### config.mk
export PLATFORM = ihp-sg13g2
export DESIGN_NAME = trapez_flattop_ctrl
export DESIGN_NICKNAME = d
export VERILOG_FILES = /design/src/rtl/trapez_flattop_ctrl.sv
export SDC_FILE = /design/constraint.sdc
export NUM_CORES = 1
export LEC_CHECK = 0
export BUFFER_PORTS_ARGS = -buffer_cell sg13g2_buf_4
export CAP_MARGIN = 20
export CORE_ASPECT_RATIO = 0.75
export CORE_MARGIN = 17
export CORE_UTILIZATION = 50
export DETAILED_ROUTE_END_ITERATION = 8
export PLACE_DENSITY = 0.67
export SLEW_MARGIN = 20
export SYNTH_ARGS = -nofsm -noshare
export SYNTH_HDL_FRONTEND = slang
export SYNTH_SLANG_ARGS = --single-unit
### constraint.sdc
create_clock -name clk -period 4.7 [get_ports clk]
set_input_delay 0.235 -clock clk [delete_from_list [all_inputs] [get_ports clk]]
set_output_delay 0.235 -clock clk [all_outputs]
set_load 0.02 [all_outputs]
### src/rtl/trapez_flattop_ctrl.sv
// rtl/trapez_flattop_ctrl.sv - flat-top averaging controller for a trapezoidal shaper window
module trapez_flattop_ctrl #(
    parameter int DATA_W   = 16,
    parameter int CNT_W    = 16,
    parameter int PIPE_LAT = 8
) (
    input  logic                     clk,
    input  logic                     reset_mult,
    input  logic [CNT_W-1:0]         k_trapez,
    input  logic [CNT_W-1:0]         l_trapez,
    input  logic [CNT_W-1:0]         flat_skip,
    input  logic [CNT_W-1:0]         flat_len,
    input  logic [4:0]               avg_shift,
    input  logic signed [DATA_W-1:0] shaper_data,
    output logic signed [DATA_W-1:0] energy,
    output logic                     energy_valid,
    input  logic                     energy_ready,
    output logic                     busy,
    output logic                     cfg_err,
    output logic                     sat
);
    localparam int NW = CNT_W + 2;
    localparam int AW = DATA_W + CNT_W;
    localparam logic signed [AW-1:0] E_MAX = {{(CNT_W+1){1'b0}}, {(DATA_W-1){1'b1}}};
    localparam logic signed [AW-1:0] E_MIN = {{(CNT_W+1){1'b1}}, {(DATA_W-1){1'b0}}};

    typedef enum logic [2:0] {DELAY, SKIP, ACCUM, HOLD, DONE} state_t;

    state_t                    state_q, state_d;
    logic [NW-1:0]             n_q, n_d;
    logic [CNT_W-1:0]          k_q, k_d, skip_q, skip_d, len_q, len_d;
    logic [4:0]                shift_q, shift_d;
    logic signed [AW-1:0]      acc_q, acc_d;
    logic signed [DATA_W-1:0]  energy_q, energy_d;
    logic                      energy_valid_q, energy_valid_d;
    logic                      busy_q, busy_d;
    logic                      cfg_err_q, cfg_err_d;
    logic                      sat_q, sat_d;

    logic                      first;
    logic [CNT_W-1:0]          k_e, skip_e, len_e;
    logic [4:0]                shift_e;
    logic [NW-1:0]             n_cur, t_delay, t_skip, t_acc;
    logic                      cfg_bad;
    logic signed [AW-1:0]      sample_ext, acc_sum, shifted;

    always_comb begin
        // Config is sampled on the first edge of the window, so that edge uses the live ports.
        first    = (state_q == DELAY) && (n_q == '0);
        k_e      = first ? k_trapez  : k_q;
        skip_e   = first ? flat_skip : skip_q;
        len_e    = first ? flat_len  : len_q;
        shift_e  = first ? avg_shift : shift_q;
        n_cur    = n_q + NW'(1);
        t_delay  = NW'(PIPE_LAT) + NW'(k_e);
        t_skip   = t_delay + NW'(skip_e);
        t_acc    = t_skip + NW'(len_e);
        cfg_bad  = (l_trapez <= k_trapez) || (flat_len == '0) ||
                   ((NW'(flat_skip) + NW'(flat_len)) > NW'(l_trapez - k_trapez));
        sample_ext = {{CNT_W{shaper_data[DATA_W-1]}}, shaper_data};
        acc_sum    = acc_q + sample_ext;
        shifted    = acc_sum >>> shift_e;

        state_d        = state_q;
        n_d            = n_q;
        k_d            = k_q;
        skip_d         = skip_q;
        len_d          = len_q;
        shift_d        = shift_q;
        acc_d          = acc_q;
        energy_d       = energy_q;
        energy_valid_d = energy_valid_q;
        busy_d         = busy_q;
        cfg_err_d      = cfg_err_q;
        sat_d          = sat_q;

        case (state_q)
            DELAY, SKIP, ACCUM: begin
                n_d = n_cur;
                if (first) begin
                    k_d     = k_trapez;
                    skip_d  = flat_skip;
                    len_d   = flat_len;
                    shift_d = avg_shift;
                end
                if (first && cfg_bad) begin
                    state_d   = DONE;
                    cfg_err_d = 1'b1;
                    busy_d    = 1'b0;
                end else if (n_cur > t_skip) begin
                    acc_d  = acc_sum;
                    busy_d = 1'b1;
                    if (n_cur == t_acc) begin
                        state_d        = HOLD;
                        busy_d         = 1'b0;
                        energy_valid_d = 1'b1;
                        if (shifted > E_MAX) begin
                            energy_d = {1'b0, {(DATA_W-1){1'b1}}};
                            sat_d    = 1'b1;
                        end else if (shifted < E_MIN) begin
                            energy_d = {1'b1, {(DATA_W-1){1'b0}}};
                            sat_d    = 1'b1;
                        end else begin
                            energy_d = shifted[DATA_W-1:0];
                        end
                    end else begin
                        state_d = ACCUM;
                    end
                end else begin
                    busy_d = 1'b1;
                    if (n_cur + NW'(1) <= t_delay)
                        state_d = DELAY;
                    else if (n_cur + NW'(1) <= t_skip)
                        state_d = SKIP;
                    else
                        state_d = ACCUM;
                end
            end
            HOLD: begin
                if (energy_ready) begin
                    energy_valid_d = 1'b0;
                    state_d        = DONE;
                end
            end
            default: ;
        endcase
    end

    always_ff @(posedge clk or negedge reset_mult) begin
        if (!reset_mult) begin
            state_q        <= DELAY;
            n_q            <= '0;
            k_q            <= '0;
            skip_q         <= '0;
            len_q          <= '0;
            shift_q        <= '0;
            acc_q          <= '0;
            energy_q       <= '0;
            energy_valid_q <= 1'b0;
            busy_q         <= 1'b0;
            cfg_err_q      <= 1'b0;
            sat_q          <= 1'b0;
        end else begin
            state_q        <= state_d;
            n_q            <= n_d;
            k_q            <= k_d;
            skip_q         <= skip_d;
            len_q          <= len_d;
            shift_q        <= shift_d;
            acc_q          <= acc_d;
            energy_q       <= energy_d;
            energy_valid_q <= energy_valid_d;
            busy_q         <= busy_d;
            cfg_err_q      <= cfg_err_d;
            sat_q          <= sat_d;
        end
    end

    assign energy       = energy_q;
    assign energy_valid = energy_valid_q;
    assign busy         = busy_q;
    assign cfg_err      = cfg_err_q;
    assign sat          = sat_q;
endmodule

== Word level (Yosys, flattened, before mapping) ==
Index checks and enable logic that the tools add are counted.
Storage, ports and cells
  bits in registers: 126
  output and inout bits: 20
Operators by class
  bitwise gates (word level): 1
  eq/ne operators: 8
  add/sub/neg operators: 8
  shift operators: 1
  mux-type cells: 23
  reduce and logical (&&, ||, !) cells: 16
  magnitude comparators: 7
Operators with widths (number)
  $mux W16: 5
  $add A18 B1 Y18 const B: 2
  $add A32 B16 Y32: 1
  $gt A32 B16 Y1 const B: 1
  $lt A32 B16 Y1 const B: 1
  $sshr A32 B5 Y32: 1
  $add A17 B16 Y18: 1
  $add A18 B16 Y18: 1
  $eq A18 B18 Y1: 1
  $gt A17 B18 Y1: 1
  $gt A18 B18 Y1: 1
  $le A18 B17 Y1: 1
  $le A18 B18 Y1: 1
  $logic_not A18 Y1: 1
  $add A16 B16 Y17: 1
  $add A4 B16 Y17 const A: 1
  $sub A16 B16 Y17: 1
  $le A16 B16 Y1: 1
  $logic_not A16 Y1: 1
  $mux W1: 10
  $reduce_and A5 Y1: 2
  $mux W3: 3
  $ne A2 B2 Y1 const B: 4
  $eq A3 B2 Y1 const B: 2
  14 further kinds: 19

== Longest topological paths before layout ==
Gate-level depths: netlist of the first run.
  word-level depth: 11
  mapped depth: 28
  depth with buffers taken out: 18

== Least setup slack after synthesis of the first run ==
OpenSTA, ideal clock, no wires.
  path type: input -> register
  start point: input flat_skip[1]
  end point: register energy_q[10] (netlist: energy[10])
  slack: 1.440 ns
  data arrival time: 3.133 ns
  buffers on the path: 8
  cell stages on the path: 25
  data required time: 4.573 ns
  path through: buf_2 -> or2_1 -> a221oi_1 -> buf_2 -> o21ai_1 -> a221oi_1 -> buf_2 -> a221oi_1 -> or4_1 -> buf_2 -> and3_1 -> buf_1 -> or3_1 -> and4_1 -> buf_2 -> o21ai_1 -> and4_1 -> buf_2 -> mux2_1 -> nor4_1 -> nand4_1 -> nor4_2 -> nand4_1 -> buf_2 -> o21ai_1
Between the ends
  longest elaborated chain between the ends: 6
  elaborated cells on any way between the ends: 11
  classes of those cells: add/sub (3); order compare (2); eq/ne (1); mux (1); bitwise (1); reduce/logical (3)
Ends and longest elaborated chain
  start: declaration: RTL line 11  | input logic [CNT_W-1:0] flat_skip,
  parallel branches: the longest is 5 deep, another holds $add A17 B16 Y18
  $reduce_and A4 Y1 (no line) (*)
  end signal: assignment: RTL line 151  | energy_q <= energy_d;
  end: declaration: RTL line 34  | logic signed [DATA_W-1:0] energy_q, energy_d;
Every way passes the cells marked *.
A chain may end at the register's enable or synchronous reset.

== Worst setup path after layout of the first run ==
  start point: register state_q[2]
  end point: register energy_q[11] (netlist: energy[11])
Between the ends
  longest elaborated chain between the ends: 8
  elaborated cells on any way between the ends: 22
  classes of those cells: add/sub (3); order compare (3); eq/ne (3); shift (1); mux (6); bitwise (1); reduce/logical (5)
Ends and longest elaborated chain
  start: declaration: RTL line 29  | state_t state_q, state_d;
  start signal: assignment: RTL line 144  | state_q <= state_d;
  $logic_not A3 Y1: RTL line 49, 77
  $logic_and A1 B1 Y1: RTL line 49  | first = (state_q == DELAY) && (n_q == '0);
  $mux W16
  $add A4 B16 Y17: RTL line 55  | t_delay = NW'(PIPE_LAT) + NW'(k_e);
  $add A17 B16 Y18: RTL line 56  | t_skip = t_delay + NW'(skip_e);
  $add A18 B16 Y18: RTL line 57  | t_acc = t_skip + NW'(len_e);
  $eq A18 B18 Y1: RTL line 93  | if (n_cur == t_acc) begin
  $reduce_and A4 Y1 (no line)
Parallel ways exist; a longest one is shown, timed or not.

==> results of run 1 <==
## what timing repair did
item	4_1_cts	5_1_grt
setup buffers	0	3
setup endpoints to repair	0	31
gates resized for setup	0	1
## cells by family (layout without fill, tap and decap cells)
kind of cell	Yosys count	count (layout)	synth area share [%]
simple gates	1117	1117	31.3
flops	126	126	18.8
compound gates	579	579	18.1
buf+inv	452	451	12.1
mux	112	112	7.05
xor+xnor	284	284	12.6
## where the power goes
group | total (W) | switching [W] | internal [W]
clock | 0.00207 | 0.000559 | 0.00151
sequential | 0.00194 | 0.000157 | 0.00178
combinational | 0.00632 | 0.00385 | 0.00247
total | 0.0103 | 0.00457 | 0.00576
## through the flow
stage	instance area, um^2	setup slack, ns	total power [W]	hold WS, ns	utilization (%)
floorplan	32800	1.44	0.00705	0.282	-
global placement	32300	0.366	0.00789	0.280	49.9
detailed placement	32300	0.241	0.00802	0.279	49.9
CTS	34500	0.232	0.0101	0.0838	53.3
global route	34600	-0.0168	0.0110	0.0878	53.4
finish	34600	0.267	0.0103	0.124	53.4
## final cells by class
type / count / area, um^2 / area share [%]
clock inverter: 2 / 10.9 / 0.0315
inverter: 108 / 588 / 1.70
multi-input combinational: 2092 / 22700 / 65.6
timing repair buffer: 292 / 2900 / 8.39
sequential: 126 / 6170 / 17.9
clock buffer: 49 / 2220 / 6.43
## routing by layer
metal	track usage, %	wire length [um]	vias to the layer above
Metal3	22.8	40700	620
Metal1	-	-	9287
Metal4	0.201	3040	12
Metal5	0.0692	184	-
Metal2	24.7	34000	8485
## sequential cells by signal (all words and copies together), names as in the netlist
signal        cells
cfg_err           1
busy              1
shift_q           5
skip_q           16
state_q           3
energy_valid      1
k_q              16
sat               1
len_q            16
energy           16
n_q              18
acc_q            32
## placed cells by master, fill, tap and decap left out, types with 73 or more instances in the layout
master,Yosys,routed
nand3_1,124,124
nand2b_1,76,76
a221oi_1,73,73
nor2_1,187,187
and2_1,96,96
xor2_1,81,81
inv_1,108,110
a21oi_1,175,175
dfrbpq_1,126,126
mux2_1,98,98
buf_1,206,184
buf_4,40,107
xnor2_1,203,203
o21ai_1,225,225
nor3_1,91,91
nand2_1,217,217
## worst reg2reg max path: stages (launching register included)
cell,delay [ns]
dfrbpq_1,0.24
nor4_2,0.24
and4_2,0.34
nand2_2,0.13
buf_1,0.19
buf_1,0.20
mux2_1,0.18
buf_1,0.18
xor2_1,0.21
nand3_1,0.10
a21oi_1,0.09
nor4_2,0.16
xor2_1,0.26
nand4_1,0.14
buf_2,0.13
nor4_1,0.32
a221oi_1,0.16
a221oi_1,0.29
nor4_2,0.12
and4_1,0.19
buf_1,0.12
buf_1,0.14
nand2b_1,0.11
o21ai_1,0.05
## worst max path at each step
stage                            from                endpoint  depth (start not counted)
4_1_cts        state_q[2]$_DFFE_PN0P_  energy[11]$_DFFE_PN0P_                         21
3_3_place_gp   state_q[2]$_DFFE_PN0P_  energy[11]$_DFFE_PN0P_                         22
6_report       state_q[2]$_DFFE_PN0P_  energy[11]$_DFFE_PN0P_                         23
5_1_grt        state_q[2]$_DFFE_PN0P_   acc_q[11]$_DFFE_PN0P_                         24
2_1_floorplan            flat_skip[1]  energy[10]$_DFFE_PN0P_                         25
3_5_place_dp   state_q[2]$_DFFE_PN0P_  energy[11]$_DFFE_PN0P_                         21
==> summary.txt, run 1 <==
Layout
  • Fin cells: 2669
  • Number of fill cells: 3843
  • Share of cells above drive strength 1: 6.82%
  • Synthesis-to-layout area growth: 5.35%
  • Nets: 2757
  • N_diodes: 0

Setup path
  • WP data required: 4.84 ns
  • CP Class: register to register
  • WP data arrival: 4.57 ns
  • R2R setup slack: 0.27 ns
  • RR Endpoint: energy[11]$_DFFE_PN0P_
  • Worst path max stage delay: 0.34 ns
  • R2R cell count: 23
  • CP cell instances: nor4_2, and4_2, nand2_2, buf_1, buf_1, mux2_1, buf_1, xor2_1, nand3_1, a21oi_1, nor4_2, xor2_1, nand4_1, buf_2, nor4_1, a221oi_1, a221oi_1, nor4_2, and4_1, buf_1, buf_1, nand2b_1, o21ai_1
  • Most used cell, CP: buf_1
  • Critical Path End Type: register
  • Crit path max-delay family: simple AND/OR/NAND/NOR gates
  • CP max stage cell: and4_2
  • Crit path launch type: register
  • R2R Path Start: state_q[2]$_DFFE_PN0P_
  • Worst-path fanout max: 8
  • CP bufs+invs: 6

Floorplan
  • Die Wd: 330 um
  • Initial Util: 50.7%
  • # Taps: 0
  • Row cnt: 58
  • Io pins: 108
  • Core Area: 0.0647 mm^2
  • Die ar.: 0.0843 mm^2
  • Die height: 256 um

STA
  • Period Utilization, post-route: 94.3%
  • Rel. slew slack: 80.1%
  • Fin. Hold Viols: 0
  • Total negative slack: 0 ns
  • Min Tclk post-route: 4.43 ns
  • Skew final: 0.00595 ns
  • Max-fanout violation count: 1
  • Fmax: 226 MHz
  • Slew Limit Fails: 0
  • Slew @ Worst Pin: 0.498 ns
  • Final setup viols: 0

Synth
  • Avg Inst Size Synth: 12.3 um^2
  • Register area share after synthesis: 18.8%
  • Top cell type's share of synthesized area: 18.8%
  • Mapped Area: 0.0328 mm^2
  • Synth warn: 1
  • Post-synth top cells: o21ai_1 (225), nand2_1 (217), buf_1 (206), xnor2_1 (203), nor2_1 (187)
  • Mapped Cells: 2670
  • Synth area leader: dfrbpq_1
  • Top post-synthesis cells by area: dfrbpq_1 (19%), xnor2_1 (9.0%), o21ai_1 (6.2%)
  • Predominant post-synthesis flop cell: dfrbpq_1
  • Yosys cell types: 37
  • Synthesized flop and latch total: 126
  • Total nets after synthesis: 2758
  • Count leader, synth: o21ai_1

GRT
  • Largest net degree at the start of global routing: 17
  • First-pass GRT wire length: 122000 um
  • Total Routing Usage GR: 11.9%
  • Initial antenna violation count: 0
  • Remaining Overflow, GRT: 0
  • Vias in the first global route: 18900

Drt
  • First-pass DRT Iterations: 4
  • Number of remaining DRC errors: 0
  • Vias per cell: 6.90
  • Detailed Route Iter0 Violations: 1277
  • Vias: 18400
  • DRT Wirelength: 77900 um
  • Drt wl/cell: 29.2 um
  • ANT nets after route: 0

Clock network
  • Root Buffer: buf_16
  • CTS Hold Buffers Added: 0
  • Max Buffers Root-to-Sink: 3
  • CTS clk-pin slew, worst paths: 0.02 ns
  • Worst-Skew Late Latency: 0.29 ns
  • # H-tree levels: 5
  • CTS tree: done
  • CTS sink count: 126
  • Cts bufs inserted: 49

Outcome
  • Violated checks: max-fanout violations
  • Status: finished, violations left

Min path
  • Critical hold path startpoint: k_trapez[13]
  • Type of the most critical hold path: input pin to register
  • WHS Path Cells: 3
  • Min-Delay Endpoint: k_q[13]$_DFFE_PN0P_

Power
  • PD cells: 299 mW/mm^2
  • Worst vdd ir: 0.0109 V
  • Leakage power: 2070 nW

Placement
  • Placed cells: 2615
  • GPL Wtd Cong: 0.530
  • Detailed placement HPWL: 63500 um
  • I/O Buffers: 107

Job
  • Max_cap viols: 0
Power figures use the tool's default switching activity.
==> run 2: changes to the inputs <==
Settings changed: CTS_BUF_LIST set to sg13g2_buf_8.
==> summary.txt, run 2 (synthesis results as in run 1) <==
STA
  • Slew Limit Fails: 0 (unchanged)
  • Max-fanout violation count: 1 (unchanged)
  • Fmax: 230 MHz (was 226 MHz)
  • Skew final: 0.00956 ns (was 0.00595 ns)
  • Rel. slew slack: 78.8% (was 80.1%)
  • Unrepaired setup endpoints after global routing: false
  • Period Utilization, post-route: 92.7% (was 94.3%)
  • Final setup viols: 0 (unchanged)
  • Total negative slack: 0 ns (unchanged)
  • Slew @ Worst Pin: 0.532 ns (was 0.498 ns)
  • Fin. Hold Viols: 0 (unchanged)
  • Min Tclk post-route: 4.36 ns (was 4.43 ns)
  • Worst hold slack: 0.112 ns (was 0.124 ns)
  • Worst Setup Slack, final: 0.344 ns (was 0.267 ns)

Power
  • Worst vdd ir: 0.0123 V (was 0.0109 V)
  • Leakage power: 2100 nW (was 2070 nW)
  • Pwr Total: 0.00943 W (was 0.0103 W)
  • PD cells: 281 mW/mm^2 (was 299 mW/mm^2)

Drt
  • Detailed Route Iter0 Violations: 1173 (was 1277)
  • Vias per cell: 6.94 (was 6.90)
  • Number of remaining DRC errors: 0 (unchanged)
  • Drt wl/cell: 28.9 um (was 29.2 um)
  • ANT nets after route: 0 (unchanged)
  • DRT Wirelength: 77200 um (was 77900 um)
  • First-pass DRT Iterations: 7 (was 4)
  • Vias: 18500 (was 18400)

Setup path
  • WP data required: 4.85 ns (was 4.84 ns)
  • Most used cell, CP: buf_1 (unchanged)
  • WP data arrival: 4.51 ns (was 4.57 ns)
  • Worst path max stage delay: 0.36 ns (was 0.34 ns)
  • Critical Path End Type: register (unchanged)
  • CP Class: register to register (unchanged)
  • R2R setup slack: 0.34 ns (was 0.27 ns)
  • Crit path to: energy[11]$_DFFE_PN0P_ (unchanged)
  • Crit path launch type: register (unchanged)
  • R2R cell count: 23 (unchanged)
  • CP max stage cell: and4_1 (was and4_2)
  • Worst-path fanout max: 8 (unchanged)
  • R2R Path Start: state_q[2]$_DFFE_PN0P_ (unchanged)
  • Critical path startpoint: state_q[2]$_DFFE_PN0P_ (unchanged)
  • CP cell instances: nor4_2, and4_1, nand2_2, buf_1, buf_1, mux2_1, buf_1, xor2_1, nand3_1, a21oi_1, nor4_2, xor2_1, nand4_1, buf_2, nor4_2, a221oi_1, a221oi_1, nor4_2, and4_1, buf_1, buf_1, nand2b_1, o21ai_1 (was nor4_2, and4_2, nand2_2, buf_1, buf_1, mux2_1, buf_1, xor2_1, nand3_1, a21oi_1, nor4_2, xor2_1, nand4_1, buf_2, nor4_1, a221oi_1, a221oi_1, nor4_2, and4_1, buf_1, buf_1, nand2b_1, o21ai_1)
  • RR Endpoint: energy[11]$_DFFE_PN0P_ (unchanged)

Placement
  • I/O Buffers: 107 (unchanged)
  • Pre-CTS setup slack: 0.241 ns (unchanged)
  • GPL Wtd Cong: 0.530 (unchanged)
  • Detailed placement HPWL: 63500 um (unchanged)

Clock network
  • Max Buffers Root-to-Sink: 3 (unchanged)
  • CTS clk-pin slew, worst paths: 0.03 ns (was 0.02 ns)
  • Cts bufs inserted: 49 (unchanged)
  • CTS sink count: 126 (unchanged)
  • CTS Hold Buffers Added: 0 (unchanged)
  • CTS tree: done (unchanged)
  • # H-tree levels: 5 (unchanged)
  • Worst-Skew Late Latency: 0.31 ns (was 0.29 ns)
  • Root Buffer: buf_8 (was buf_16)

Layout
  • N_diodes: 0 (unchanged)
  • Commonest non-fill, non-tap cell in the layout: o21ai_1 (unchanged)
  • Register with the most flip-flops: acc_q (unchanged)
  • Top flop regs: acc_q x32, n_q x18 (unchanged)
  • Nets: 2756 (was 2757)
  • Synthesis-to-layout area growth: 2.10% (was 5.35%)
  • Most frequent cells in the layout: o21ai_1 (225), nand2_1 (217), xnor2_1 (203) (unchanged)
  • Share of cells above drive strength 1: 6.82% (about the same)
  • Final core utilization: 51.7% (was 53.4%)
  • Max FFs per register: 32 (unchanged)

Job
  • Max_cap viols: 0 (unchanged)

GRT
  • Total Routing Usage GR: 11.8% (was 11.9%)
  • Initial antenna violation count: 0 (unchanged)
  • Remaining Overflow, GRT: 0 (unchanged)
  • Vias in the first global route: 18800 (was 18900)
  • First-pass GRT wire length: 121000 um (was 122000 um)
  • Largest net degree at the start of global routing: 17 (unchanged)

Floorplan
  • Row cnt: 58 (unchanged)
  • # Taps: 0 (unchanged)
  • Core Area: 0.0647 mm^2 (unchanged)
  • Die height: 256 um (unchanged)
  • Initial Util: 50.7% (unchanged)
  • Die ar.: 0.0843 mm^2 (unchanged)
  • Io pins: 108 (unchanged)
  • Die Wd: 330 um (unchanged)

Outcome
  • Violated checks: max-fanout violations (unchanged)
  • Status: finished, violations left (unchanged)

Min path
  • Type of the most critical hold path: input pin to register (unchanged)
==> run 2: changes by cell type in the layout (fill, tap and decap cells not counted), sizes merged <==
| cell | before | now |
|---|---|---|
| buf | 341 | 340 |
==> run 2: how the worst min path moves through the flow <==
stage,startpoint,endpoint,slack [ns],cells past startpoint
5_1_grt,k_trapez[13],k_q[13]$_DFFE_PN0P_,0.07,3
6_report,k_trapez[13],k_q[13]$_DFFE_PN0P_,0.11,3
4_1_cts,k_trapez[13],k_q[13]$_DFFE_PN0P_,0.08,3
3_3_place_gp,cfg_err$_DFFE_PN0P_,cfg_err$_DFFE_PN0P_,0.28,1
3_5_place_dp,cfg_err$_DFFE_PN0P_,cfg_err$_DFFE_PN0P_,0.28,1
2_1_floorplan,k_q[14]$_DFFE_PN0P_,k_q[14]$_DFFE_PN0P_,0.28,2
==> run 2: area by class of cell <==
cell class | instances | area, um^2
inverters | 108 | 588
fillers | 3930 | 31200
flip-flops and latches | 126 | 6170
clock inverters | 2 | 10.9
multi-input cells | 2092 | 22700
repair buffers | 291 | 2890
clock buffers | 49 | 1160
==> run 2: worst max-delay path, delay by kind of cell (launching register included) <==
kind / cells / cell delay, ns
AND/OR/NAND/NOR: 10 / 1.77
buffers and inverters: 6 / 0.97
AO/OA/AOI/OAI: 4 / 0.56
XOR/XNOR: 2 / 0.45
flip-flops: 1 / 0.24
multiplexers: 1 / 0.18
==> run 2: metrics by stage <==
stage / std cells / cell area (um^2)
after floorplan: 2670 / 32800
after global placement: 2615 / 32300
after detailed placement: 2615 / 32300
after CTS: 2666 / 33500
after global routing: 2668 / 33500
final: 2668 / 33500
==> run 2: layer usage <==
metal   track usage (%)  vias up  wire length (um)  share of wire (%)
Metal1                -     9291                 -                  -
Metal2             24.3     8543             33400                 43
Metal3             22.8      649             40500                 53
Metal4            0.156       22              3010                3.9
Metal5           0.0488        -               184               0.24
==> run 2: what timing repair did <==
item / CTS / global route
gates resized for setup: 0 / 1
endpoints found under the setup margin: 0 / 31
setup buffers: 0 / 2
==> run 2: report_power, final <==
group	internal, W	total (W)	switching, W
Clock	0.000763	0.00118	0.000420
Sequential	0.00178	0.00194	0.000157
Combinational	0.00246	0.00630	0.00384
Total	0.00501	0.00943	0.00442
==> run 3: changes to the inputs <==
Settings changed: CORE_ASPECT_RATIO 0.75 to 1.1.
==> summary.txt, run 3 (synthesis results as in run 1) <==
STA
  • Min Tclk post-route: 4.34 ns (was 4.36 ns)
  • Total negative slack: 0 ns (unchanged)
  • Worst hold slack: 0.112 ns (about the same)
  • Rel. slew slack: 75.2% (was 78.8%)
  • Final setup viols: 0 (unchanged)
  • Fmax: 231 MHz (was 230 MHz)
  • Max-fanout violation count: 1 (unchanged)
  • Slew @ Worst Pin: 0.622 ns (was 0.532 ns)
  • Unrepaired setup endpoints after global routing: false (unchanged)
  • Fin. Hold Viols: 0 (unchanged)
  • Worst Setup Slack, final: 0.365 ns (was 0.344 ns)
  • Period Utilization, post-route: 92.2% (was 92.7%)
  • Skew final: 0.00890 ns (was 0.00956 ns)
  • Slew Limit Fails: 0 (unchanged)

Outcome
  • Status: finished, violations left (unchanged)
  • Violated checks: max-fanout violations (unchanged)

Power
  • Leakage power: 2100 nW (about the same)
  • Pwr Total: 0.00932 W (was 0.00943 W)
  • PD cells: 278 mW/mm^2 (was 281 mW/mm^2)
  • Worst vdd ir: 0.0142 V (was 0.0123 V)

Setup path
  • WP data arrival: 4.52 ns (was 4.51 ns)
  • Worst-path fanout max: 8 (unchanged)
  • Critical Path End Type: register (unchanged)
  • WP data required: 4.88 ns (was 4.85 ns)
  • Crit path launch type: register (unchanged)
  • CP Class: register to register (unchanged)

Placement
  • Detailed placement HPWL: 63900 um (was 63500 um)
  • GPL Wtd Cong: 0.513 (was 0.530)
  • Pre-CTS setup slack: 0.226 ns (was 0.241 ns)
  • I/O Buffers: 107 (unchanged)

Drt
  • First-pass DRT Iterations: 5 (was 7)
  • Vias: 19000 (was 18500)
  • Number of remaining DRC errors: 0 (unchanged)
  • Vias per cell: 7.13 (was 6.94)
  • Drt wl/cell: 28.9 um (about the same)
  • ANT nets after route: 0 (unchanged)
  • Detailed Route Iter0 Violations: 1623 (was 1173)
  • DRT Wirelength: 77200 um (about the same)

Job
  • Max_cap viols: 0 (unchanged)

Layout
  • Nets: 2761 (was 2756)
  • Synthesis-to-layout area growth: 2.22% (was 2.10%)
  • Commonest non-fill, non-tap cell in the layout: o21ai_1 (unchanged)
  • Register with the most flip-flops: acc_q (unchanged)
  • Top flop regs: acc_q x32, n_q x18 (unchanged)
  • Max FFs per register: 32 (unchanged)
  • Share of cells above drive strength 1: 7.03% (was 6.82%)
  • N_diodes: 0 (unchanged)
  • Most frequent cells in the layout: o21ai_1 (225), nand2_1 (217), xnor2_1 (203) (unchanged)

Floorplan
  • Die Wd: 278 um (was 330 um)
  • Die height: 303 um (was 256 um)
  • Core Area: 0.0645 mm^2 (was 0.0647 mm^2)
  • Io pins: 108 (unchanged)
  • Row cnt: 70 (was 58)
  • Die ar.: 0.0842 mm^2 (was 0.0843 mm^2)
  • # Taps: 0 (unchanged)
  • Initial Util: 50.8% (was 50.7%)

Clock network
  • Worst-Skew Late Latency: 0.31 ns (about the same)
  • CTS sink count: 126 (unchanged)
  • Root Buffer: buf_8 (unchanged)
  • CTS tree: done (unchanged)
  • CTS Hold Buffers Added: 0 (unchanged)
  • Cts bufs inserted: 49 (unchanged)
  • CTS clk-pin slew, worst paths: 0.03 ns (about the same)
  • Max Buffers Root-to-Sink: 3 (unchanged)
  • # H-tree levels: 5 (unchanged)

GRT
  • Initial antenna violation count: 0 (unchanged)
  • First-pass GRT wire length: 119000 um (was 121000 um)
  • Largest net degree at the start of global routing: 17 (unchanged)
  • Remaining Overflow, GRT: 0 (unchanged)
  • Total Routing Usage GR: 11.7% (was 11.8%)
  • Vias in the first global route: 17800 (was 18800)

Min path
  • Type of the most critical hold path: input pin to register (unchanged)
run 3: cell types whose count changed in the layout (fill, tap and decap cells not counted), sizes merged:
cell | before | now
buf | 340 | 345
run 3: power by group:
group / internal (W) / switching [W]
Sequential: 0.00178 / 0.000157
Combinational: 0.00246 / 0.00377
Clock: 0.000763 / 0.000394
Total: 0.00500 / 0.00432
run 3: what timing repair did:
action / in CTS / in global routing
gates resized for setup: 0 / 0
setup endpoints to repair: 0 / 14
setup buffers: 0 / 2
run 3: layout make-up:
class	count	area [um^2]
clock inverters	2	10.9
inverters	108	588
repair buffers	296	2940
flip-flops and latches	126	6170
multi-input cells	2092	22700
clock buffers	49	1160
fillers	3830	31000
run 3: worst paths after layout:
kind,from,slack (ns),cells past startpoint,end
worst max-delay path,state_q[2]$_DFFE_PN0P_,0.36,20,acc_q[9]$_DFFE_PN0P_
worst min-delay path,flat_skip[5],0.11,3,skip_q[5]$_DFFE_PN0P_
worst max register to register,state_q[2]$_DFFE_PN0P_,0.36,20,acc_q[9]$_DFFE_PN0P_
worst min register to register,cfg_err$_DFFE_PN0P_,0.29,1,cfg_err$_DFFE_PN0P_
max in group asynchronous,reset_mult,3.25,6,skip_q[5]$_DFFE_PN0P_
min in group asynchronous,reset_mult,0.13,1,acc_q[2]$_DFFE_PN0P_
run 3: worst max-delay path: stages, from the launching register on:
cell and delay [ns]:
dfrbpq_1 0.24, nor4_2 0.26, and4_1 0.38, nand2_2 0.23, buf_2 0.18, buf_1 0.19
mux2_1 0.18, buf_1 0.15, xor2_1 0.24, nor2_2 0.07, nor4_2 0.22, xor2_1 0.25
nand4_1 0.23, nor3_2 0.15, nor3_1 0.07, nor3_1 0.09, o21ai_1 0.11, a21oi_1 0.51
buf_1 0.27, nand2b_1 0.10, xnor2_1 0.10
run 3: per-stage QoR:
stage / utilization [%] / cell area, um^2 / instances
6_report: 52.0 / 33500 / 2673
4_1_cts: 51.9 / 33500 / 2671
3_5_place_dp: 50.1 / 32300 / 2620
3_3_place_gp: 50.1 / 32300 / 2620
5_1_grt: 52.0 / 33500 / 2673
2_1_floorplan: - / 32800 / 2670
run 3: per-layer routing:
layer	wire (um)	global-route usage (%)	up-vias
Metal5	18	0	-
Metal4	5580	0.686	4
Metal3	31500	16.8	862
Metal2	40100	30.6	8868
Metal1	-	-	9314
